<file path="config.mk">
export PLATFORM = asap7
export DESIGN_NAME = controlador_de_acesso
export DESIGN_NICKNAME = d
export VERILOG_FILES = /design/src/rtl/acesso_pkg.sv /design/src/rtl/contador_de_ocupacao.sv /design/src/rtl/controlador_de_acesso.sv
export SDC_FILE = /design/constraint.sdc
export NUM_CORES = 1
export LEC_CHECK = 0
export BUFFER_PORTS_ARGS = -buffer_cell BUFx2_ASAP7_75t_R
export CAP_MARGIN = 20
export CORE_ASPECT_RATIO = 0.9
export CORE_UTILIZATION = 38
export CORNER = TC
export CTS_BUF_LIST = BUFx8_ASAP7_75t_R
export DETAILED_ROUTE_END_ITERATION = 16
export GPL_ROUTABILITY_DRIVEN = 0
export MAX_ROUTING_LAYER = M5
export PLACE_DENSITY = 0.67
export SYNTH_ARGS = -nofsm -noshare
export SYNTH_HDL_FRONTEND = slang
export SYNTH_SLANG_ARGS = --single-unit
</file>
<file path="constraint.sdc">
# times in ps, capacitances in fF
create_clock -name CLK -period 305 [get_ports CLK]
set_clock_uncertainty 5 [all_clocks]
set_input_delay 30.5 -clock CLK [delete_from_list [all_inputs] [get_ports CLK]]
set_output_delay 30.5 -clock CLK [all_outputs]
set_load 0.5 [all_outputs]
</file>
<file path="src/rtl/acesso_pkg.sv">
// Shared definitions for the vehicle entry-gate controller: FSM state
// encoding, default lot/timer sizing and a small state decode helper.
package acesso_pkg;

    // Gate sequencer states; both "barrier open" states share bit 1 so the
    // open decode is a single register bit.
    typedef enum logic [1:0] {
        OCIOSO   = 2'd0,
        AGUARDA  = 2'd1,
        ABERTA   = 2'd2,
        PASSAGEM = 2'd3
    } estado_t;

    localparam int VAGAS_PADRAO      = 8;
    localparam int CNT_W_PADRAO      = 4;
    localparam int T_ABERTURA_PADRAO = 16;
    localparam int TMR_W_PADRAO      = 5;

    // True while the barrier arm is raised (waiting for the car or car passing).
    function automatic logic cancela_aberta(input estado_t estado);
        return (estado == ABERTA) || (estado == PASSAGEM);
    endfunction

endpackage

</file>
<file path="src/rtl/contador_de_ocupacao.sv">
// Saturating up/down occupancy counter for the parking lot. Simultaneous
// entry and exit cancel out; the count never wraps below zero or above
// the lot capacity.
module contador_de_ocupacao
    import acesso_pkg::*;
#(
    parameter int VAGAS = VAGAS_PADRAO,
    parameter int CNT_W = CNT_W_PADRAO
) (
    input  logic             CLK,
    input  logic             ON_OFF,
    input  logic             inc,
    input  logic             dec,
    output logic [CNT_W-1:0] contagem,
    output logic             lotado
);

    localparam logic [CNT_W-1:0] CAPACIDADE = CNT_W'(VAGAS);
    localparam logic [CNT_W-1:0] UM         = CNT_W'(1);

    // Count register: entries and exits adjust it, with saturation at both ends.
    always_ff @(posedge CLK or negedge ON_OFF) begin
        if (!ON_OFF) begin
            contagem <= '0;
        end else if (inc && !dec) begin
            if (contagem != CAPACIDADE) begin
                contagem <= contagem + UM;
            end
        end else if (dec && !inc) begin
            if (contagem != '0) begin
                contagem <= contagem - UM;
            end
        end
    end

    assign lotado = (contagem == CAPACIDADE);

endmodule

</file>
<file path="src/rtl/controlador_de_acesso.sv">
// Entry-gate sequencer: takes a car from detection through credential
// check, barrier open, pass-through and close, tracks lot occupancy and
// arms the alert lights only while the barrier is open.
module controlador_de_acesso
    import acesso_pkg::*;
#(
    parameter int VAGAS      = VAGAS_PADRAO,
    parameter int CNT_W      = CNT_W_PADRAO,
    parameter int T_ABERTURA = T_ABERTURA_PADRAO,
    parameter int TMR_W      = TMR_W_PADRAO
) (
    input  logic             CLK,
    input  logic             ON_OFF,
    input  logic             SENSOR_PRESENCA,
    input  logic             ACESSO_VALIDO,
    input  logic             SENSOR_EXTERNO,
    input  logic             SAIDA_VEICULO,
    output logic             ABRIR_CANCELA,
    output logic             HABILITA_LUZES,
    output logic             LOTADO,
    output logic             NEGADO,
    output logic             TIMEOUT,
    output logic [CNT_W-1:0] OCUPACAO
);

    localparam logic [TMR_W-1:0] TMR_LIMITE = TMR_W'(T_ABERTURA - 1);
    localparam logic [TMR_W-1:0] TMR_UM     = TMR_W'(1);

    estado_t          estado;
    estado_t          proximo;
    logic [TMR_W-1:0] timer;
    logic [TMR_W-1:0] timer_prox;
    logic             negado_prox;
    logic             timeout_prox;
    logic             entrada;

    // State, open-timer and pulse registers; power-off returns everything to rest.
    always_ff @(posedge CLK or negedge ON_OFF) begin
        if (!ON_OFF) begin
            estado  <= OCIOSO;
            timer   <= '0;
            NEGADO  <= 1'b0;
            TIMEOUT <= 1'b0;
        end else begin
            estado  <= proximo;
            timer   <= timer_prox;
            NEGADO  <= negado_prox;
            TIMEOUT <= timeout_prox;
        end
    end

    // Next-state logic: presence loss beats credentials, a car in the arm
    // zone beats the timeout, and the barrier never closes on a car.
    always_comb begin
        proximo      = estado;
        timer_prox   = timer;
        negado_prox  = 1'b0;
        timeout_prox = 1'b0;
        entrada      = 1'b0;
        case (estado)
            OCIOSO: begin
                if (SENSOR_PRESENCA) begin
                    proximo = AGUARDA;
                end
            end
            AGUARDA: begin
                if (!SENSOR_PRESENCA) begin
                    proximo = OCIOSO;
                end else if (ACESSO_VALIDO) begin
                    if (LOTADO) begin
                        negado_prox = 1'b1;
                    end else begin
                        proximo    = ABERTA;
                        timer_prox = '0;
                    end
                end
            end
            ABERTA: begin
                if (SENSOR_EXTERNO) begin
                    proximo = PASSAGEM;
                end else if (timer == TMR_LIMITE) begin
                    proximo      = OCIOSO;
                    timeout_prox = 1'b1;
                end else begin
                    timer_prox = timer + TMR_UM;
                end
            end
            PASSAGEM: begin
                if (!SENSOR_EXTERNO) begin
                    proximo = OCIOSO;
                    entrada = 1'b1;
                end
            end
            default: begin
                proximo = OCIOSO;
            end
        endcase
    end

    assign ABRIR_CANCELA  = cancela_aberta(estado);
    assign HABILITA_LUZES = ABRIR_CANCELA;

    contador_de_ocupacao #(
        .VAGAS (VAGAS),
        .CNT_W (CNT_W)
    ) u_contador (
        .CLK      (CLK),
        .ON_OFF   (ON_OFF),
        .inc      (entrada),
        .dec      (SAIDA_VEICULO),
        .contagem (OCUPACAO),
        .lotado   (LOTADO)
    );

endmodule

</file>
==> results of run 1 <==
[metrics by stage]
step                hold WS (ps)  total power [uW]  worst slack [ps]  utilization
floorplan                  4.337             166.0             26.03            -
global placement           32.33             188.1             33.44       0.5042
detailed placement         32.55             190.3             28.52       0.5042
CTS                        1.864             241.8             28.11       0.5275
global route               1.726             251.1             20.65       0.5275
finish                     1.253             240.1             29.25       0.5275
[cells in the final DEF (no fill, tap or decap), drive strengths merged]
cell type | Yosys | layout
INV | 20 | 21
AND3 | 6 | 6
DFFASRHQN | 13 | 13
OR2 | 1 | 1
AND4 | 2 | 2
XNOR2 | 2 | 2
OA21 | 4 | 4
OR5 | 1 | 1
NAND3 | 1 | 1
AOI22 | 2 | 2
NOR2 | 4 | 4
AO221 | 1 | 1
AND2 | 3 | 3
AO21 | 7 | 7
TIEHI | 1 | 13
BUF | 1 | 19
OR3 | 3 | 3
FA | 1 | 1
AO32 | 3 | 3
OA211 | 2 | 2
AO22 | 1 | 1
AOI211 | 1 | 1
OAI21 | 1 | 1
AO31 | 1 | 1
[sequential cells by signal, summed over array words and instances, names as in the netlist]
name	cells
NEGADO	1
TIMEOUT	1
timer	5
u_contador.contagem	4
estado	2
[layout make-up]
cell class / count / area [um^2]
inverters: 20 / 0.9331
well taps: 36 / 1.050
flip-flops and latches: 13 / 4.928
fillers: 155 / 13.02
multi-input cells: 47 / 5.307
clock buffers: 3 / 0.5249
repair buffers: 16 / 1.181
tie cells: 13 / 0.5686
clock inverters: 1 / 0.04374
[report_power, final]
| group | leakage, uW | switching [uW] | internal (uW) |
|---|---|---|---|
| Sequential | 0.00206 | 20.2 | 65.0 |
| Clock | 0.000742 | 17.1 | 33.9 |
| Combinational | 0.00706 | 51.1 | 52.7 |
[kinds of logic (layout without fill, tap and decap cells)]
| kind of cell | count (synthesis) | count (layout) | synth area share |
|---|---|---|---|
| other | 1 | 13 | 0.003876 |
| buffers and inverters | 21 | 40 | 0.08915 |
| flip-flops | 13 | 13 | 0.4367 |
| AND/OR/NAND/NOR | 21 | 21 | 0.1835 |
| adder cells (fa/ha/maj) | 1 | 1 | 0.01809 |
| AO/OA/AOI/OAI | 23 | 23 | 0.2403 |
| XOR/XNOR | 2 | 2 | 0.02842 |
[routing by layer]
metal,track usage,vias to the layer above,wire length [um],part of all wire
M4,0.01364,14,12,0.062
M3,0.09175,37,97,0.50
M2,0.1054,440,72,0.37
M7,-,-,0,0
M6,-,0,0,0
M1,-,325,-,-
M5,0.03042,0,11,0.057
[final timing paths]
path                                        from  cells after the start                            endpoint  slack (ps)
max                        estado[1]$_DFFE_PN0P_                      7  u_contador.contagem[2]$_DFFE_PN0P_          29
min                                       ON_OFF                      2                timer[0]$_DFFE_PN0P_           1
max reg2reg                estado[1]$_DFFE_PN0P_                      7  u_contador.contagem[2]$_DFFE_PN0P_          29
min reg2reg                 timer[4]$_DFFE_PN0P_                      2                timer[4]$_DFFE_PN0P_          62
max in group asynchronous                 ON_OFF                      2                    NEGADO$_DFF_PN0_         280
min in group CLK                   ACESSO_VALIDO                      2                    NEGADO$_DFF_PN0_           2
[worst reg2reg max path, stage delays in order, from the launching register on]
cell	delay, ps
DFFASRHQNx1	67
OR3x2	49
NOR2x2	20
INVx4	11
FAx1	29
NOR2x1	16
AO32x1	34
XNOR2x2	29
[what timing repair did]
item | 4_1_cts | 5_1_grt
hold buffers | 1 | 0
setup endpoints to repair | 0 | 0
hold endpoints to repair | 13 | 0
setup buffers | 0 | 0
==> flow_summary_export.csv, run 1 <==
group,metric,value,unit
die,start_util,0.4095,
critical_path,cp-start-kind,"flip-flop",
logic_synthesis,synth_seq_cells,13,
logic_synthesis,ys_seq_area_frac,0.4367,
critical_path,max_stage_delay,67,ps
placement,dp.cells,144,
routing,post_drt_wl_per_cell,1.302,um
die,die_x,7.744,um
logic_synthesis,syn_area_per_cell,0.1376,um^2
critical_path,crit_buf_inv,1,
clock_network,cts_tree,"done",
die,coreArea,27.56,um^2
timing,max_freq,3.627,GHz
global_route,grt_max_degree,14,
logic_synthesis,synth_top_area_share,0.4367,
timing,finalCritPeriodShare,0.9041,
critical_path,arrival,297,ps
logic_synthesis,synth.distinct_cells,30,
routing,drc,0,
timing,slew_headroom,0.8015,
critical_path,worst-path-max-fanout,4,
placement,hpwl,158.9,um
pwr,power_density,16520,nW/um^2
finish,area_delta_synth_final,28.81,%
pwr,leakagePower,0.009866,uW
critical_path,worstPathRequired,327,ps
die,num_rows,18,
logic_synthesis,ys_top_cells_by_area,"DFFASRHQNx1, INVx1, AO21x1, AND3x1, OA21x2",
logic_synthesis,async_flop_share,1.000,
logic_synthesis,synth_top_flop_cell,"DFFASRHQNx1",
timing,min_period,275.7,ps
critical_path,crit_slowest_cell,"DFFASRHQNx1",
critical_path,crit_chain,"OR3x2 > NOR2x2 > INVx4 > FAx1 > NOR2x1 > AO32x1 > XNOR2x2",
clock_network,numCtsBuffers,3,
critical_path,path_class,"reg2reg",
logic_synthesis,synth.most_common_cell,"INVx1",
timing,setup_viol,0,
routing,firstDrtPassIters,4,
critical_path,cp_top_family,"simple AND/OR/NAND/NOR gates",
clock_network,ctsHtreeMaxLevel,1,
job,cap_violations,0,
hold_path,worstHoldPathType,"in2async",
routing,vias,816,
finish,stdcell_count,149,
routing,routed_wirelength,194,um
global_route,grt_pass1_wl,336,um
finish,antennaDiodeCount,0,
clock_network,cts_resized,0,
clock_network,clock_latency,43,ps
timing,hold_viol,0,
clock_network,cts_root_buf,"BUFx8",
die,dieHeight,7.170,um
timing,report.final.slew_viol_count,0,
global_route,grt-ovfl-total,0,
logic_synthesis,yosysWarnings,1,
finish,fin_area,14.54,um^2
run_status,status,"completed",
logic_synthesis,ys_top_cells_by_count,"INVx1, DFFASRHQNx1, AO21x1",
die,io_pins,15,
global_route,track_usage,0.06371,
critical_path,end_kind,"flip-flop",
logic_synthesis,synthCells,82,
placement,dpl_cell_area,13.89,um^2
timing,rsz0062_at_grt,"false",
finish,nets,121,
logic_synthesis,synth_area,11.29,um^2
clock_network,clkSlewWorstSetupHoldPaths,12,ps
clock_network,clock_sinks,13,
die,die_area,55.52,um^2
routing,ant_nets,0,
clock_network,max-clock-path-buffers,2,
timing,worst_slew_pin_slew,63.51,ps
placement,port_buffers,14,
pwr,ir_drop,5.753,mV
global_route,grt_pass1_vias,797,
routing,via_per_inst,5.477,
finish,drive_above_1_share,0.3451,
logic_synthesis,yosys.area.top_type,"DFFASRHQNx1",
timing,setup_tns,0,ps
routing,initialDrtViolationCount,25,
Note: power is estimated with default switching activity, not from simulation.
==> run 2: changes to the inputs <==
--- a/config.mk
+++ b/config.mk
@@ -6,15 +6,15 @@
 export NUM_CORES = 1
 export LEC_CHECK = 0
 export BUFFER_PORTS_ARGS = -buffer_cell BUFx2_ASAP7_75t_R
-export CAP_MARGIN = 20
+export CAP_MARGIN = 10
 export CORE_ASPECT_RATIO = 0.9
-export CORE_UTILIZATION = 38
+export CORE_UTILIZATION = 49
 export CORNER = TC
 export CTS_BUF_LIST = BUFx8_ASAP7_75t_R
 export DETAILED_ROUTE_END_ITERATION = 16
 export GPL_ROUTABILITY_DRIVEN = 0
 export MAX_ROUTING_LAYER = M5
-export PLACE_DENSITY = 0.67
+export PLACE_DENSITY = 0.8
 export SYNTH_ARGS = -nofsm -noshare
 export SYNTH_HDL_FRONTEND = slang
 export SYNTH_SLANG_ARGS = --single-unit
==> run 2 against run 1 <==
- global-route usage up 0.92 points
- die area decreased by 17%
- via count grew 6.5%
- sequential share of layout area grew 0.27 points
- hold slack got worse by 0.61 ps
- critical path type unchanged
- largest cell class unchanged
- largest power group unchanged
==> flow_summary_export.csv, run 2 (synthesized netlist as in run 1, its figures left out) <==
group,metric,value,unit
critical_path,cp-startpoint,"estado[1]$_DFFE_PN0P_",
routing,drc,0,
finish,nets,121,
job,cap_violations,0,
critical_path,r2r_end,"u_contador.contagem[2]$_DFFE_PN0P_",
global_route,grt_pass1_wl,330,um
pwr,leakagePower,0.009866,uW
die,coreArea,21.70,um^2
finish,nFillCells,110,
die,die_area,46.24,um^2
routing,wl_m2,75,um
routing,wl_m3,95,um
timing,slew_headroom,0.8038,
die,io_pins,15,
clock_network,clock_sinks,13,
critical_path,arrival,299,ps
finish,largest_register_ff_count,5,
timing,setup_tns,0,ps
timing,setup_viol,0,
routing,via_per_inst,5.993,
timing,finalCritPeriodShare,0.9063,
finish,reg_top3,"timer (5), u_contador.contagem (4), estado (2)",
critical_path,timing.rr.start,"estado[1]$_DFFE_PN0P_",
critical_path,regToRegSetupSlack,29,ps
routing,route.m4.wl,15,um
pwr,power.share.combinational,0.432,
clock_network,cts_root_buf,"BUFx8",
timing,rsz0062_at_grt,"false",
hold_path,worstHoldPathType,"in2async",
timing,hold_viol,0,
critical_path,worstPathRequired,327,ps
pwr,swShare,0.3716,
placement,port_buffers,14,
critical_path,r2r_cells,7,
placement,hpwl,154.5,um
global_route,track_usage,0.07296,
finish,area_delta_synth_final,27.78,%
timing,worst_slew_pin_slew,62.77,ps
pwr,pwr-share-seq,0.354,
routing,initialDrtViolationCount,22,
die,dieHeight,6.552,um
run_status,status,"completed",
routing,vias,869,
critical_path,end_kind,"flip-flop",
timing,report.final.slew_viol_count,0,
timing,min_period,276.4,ps
die,start_util,0.5202,
die,die_x,7.058,um
pwr,power_density,16730,nW/um^2
global_route,grt_max_degree,14,
clock_network,ctsHtreeMaxLevel,1,
pwr,ir_drop,6.229,mV
global_route,grt_pass1_vias,780,
routing,routed_wirelength,197,um
routing,ant_nets,0,
pwr,intPower,151.6,uW
routing,post_drt_wl_per_cell,1.359,um
critical_path,worst-path-max-fanout,4,
finish,layout_commonest_cell,"INVx1",
pwr,p_sw,89.66,uW
global_route,grt-ovfl-total,0,
clock_network,numCtsBuffers,3,
die,num_rows,16,
clock_network,postCtsSetupRepairBufs,0,
clock_network,max-clock-path-buffers,2,
finish,fin_area,14.42,um^2
critical_path,path_class,"reg2reg",
clock_network,clock_latency,43,ps
finish,layout.cells.most_common_list,"INVx1, BUFx2, DFFASRHQNx1, TIEHIx1, AO21x1",
clock_network,cts_tree,"done",
placement,dpl_cell_area,13.78,um^2
clock_network,clkSlewWorstSetupHoldPaths,13,ps
finish,regMostFlops,"timer",
critical_path,cp-start-kind,"flip-flop",
pwr,power_frac_clock,0.214,
finish,drive_above_1_share,0.3451,
finish,antennaDiodeCount,0,
critical_path,critical_path.endpoint,"u_contador.contagem[2]$_DFFE_PN0P_",
timing,max_freq,3.618,GHz
routing,firstDrtPassIters,2,
-- run 2: cell counts in the layout (fill, tap and decap cells not counted) --
No cell type changed its count.
-- run 2: layer usage --
| metal | vias to the layer above | GRT usage | part of all wire |
|---|---|---|---|
| M7 | - | - | 0 |
| M6 | 0 | - | 0 |
| M5 | 0 | 0.02158 | 0.056 |
| M4 | 18 | 0.02248 | 0.076 |
| M3 | 48 | 0.1066 | 0.48 |
| M2 | 478 | 0.1251 | 0.38 |
| M1 | 325 | - | - |
-- run 2: timing repair --
action / 4_1_cts / 5_1_grt
endpoints found under the hold margin: 13 / 0
gates resized for setup: 0 / 0
setup endpoints to repair: 0 / 0
hold buffers: 1 / 0
-- run 2: power groups by stage --
| stage | clock network [uW] | registers, uW | logic, uW |
|---|---|---|---|
| global placement | 0 | 85.6 | 102 |
| global route | 53.7 | 86.4 | 109 |
| CTS | 51.7 | 85.3 | 104 |
| detailed placement | 0 | 86.1 | 103 |
| floorplan | 0 | 85.0 | 81.0 |
| finish | 51.7 | 85.4 | 104 |
-- run 2: worst min path at each step --
| stage | slack (ps) | startpoint | end | depth (start not counted) |
|---|---|---|---|---|
| floorplan | 4 | ON_OFF | NEGADO$_DFF_PN0_ | 0 |
| global placement | 32 | ON_OFF | u_contador.contagem[1]$_DFFE_PN0P_ | 1 |
| detailed placement | 32 | ON_OFF | u_contador.contagem[1]$_DFFE_PN0P_ | 1 |
| CTS | 1 | ON_OFF | u_contador.contagem[1]$_DFFE_PN0P_ | 2 |
| global route | 2 | ON_OFF | u_contador.contagem[3]$_DFFE_PN0P_ | 2 |
| finish | 0.6 | ON_OFF | u_contador.contagem[1]$_DFFE_PN0P_ | 2 |
-- run 2: critical path, stage by stage, from the launching register on --
cell and delay [ps]:
DFFASRHQNx1 68, OR3x2 48, NOR2x2 20, INVx4 11, FAx1 29, NOR2x1 16
AO32x1 34, XNOR2x2 29
-- run 2: per-stage QoR --
step             util  worst slack (ps)  instances  power (uW)  hold WS (ps)
2_1_floorplan       -             26.03         94       166.0         4.337
3_3_place_gp   0.6351             33.51        140       187.8         31.79
3_5_place_dp   0.6351             30.26        140       189.5         32.17
4_1_cts        0.6647             28.45        145       241.1         1.490
5_1_grt        0.6647             18.37        145       249.5         1.941
6_report       0.6647             28.57        145       241.3        0.6435
-- run 2: layout make-up --
type                       instances  area [um^2]  area share
tie                               13       0.5686     0.03943
clock buffer                       3       0.5249     0.03640
multi-input combinational         47        5.307      0.3680
tap                               32       0.9331     0.06471
clock inverter                     1      0.04374    0.003033
inverter                          20       0.9331     0.06471
timing repair buffer              16        1.181     0.08190
sequential                        13        4.928      0.3418
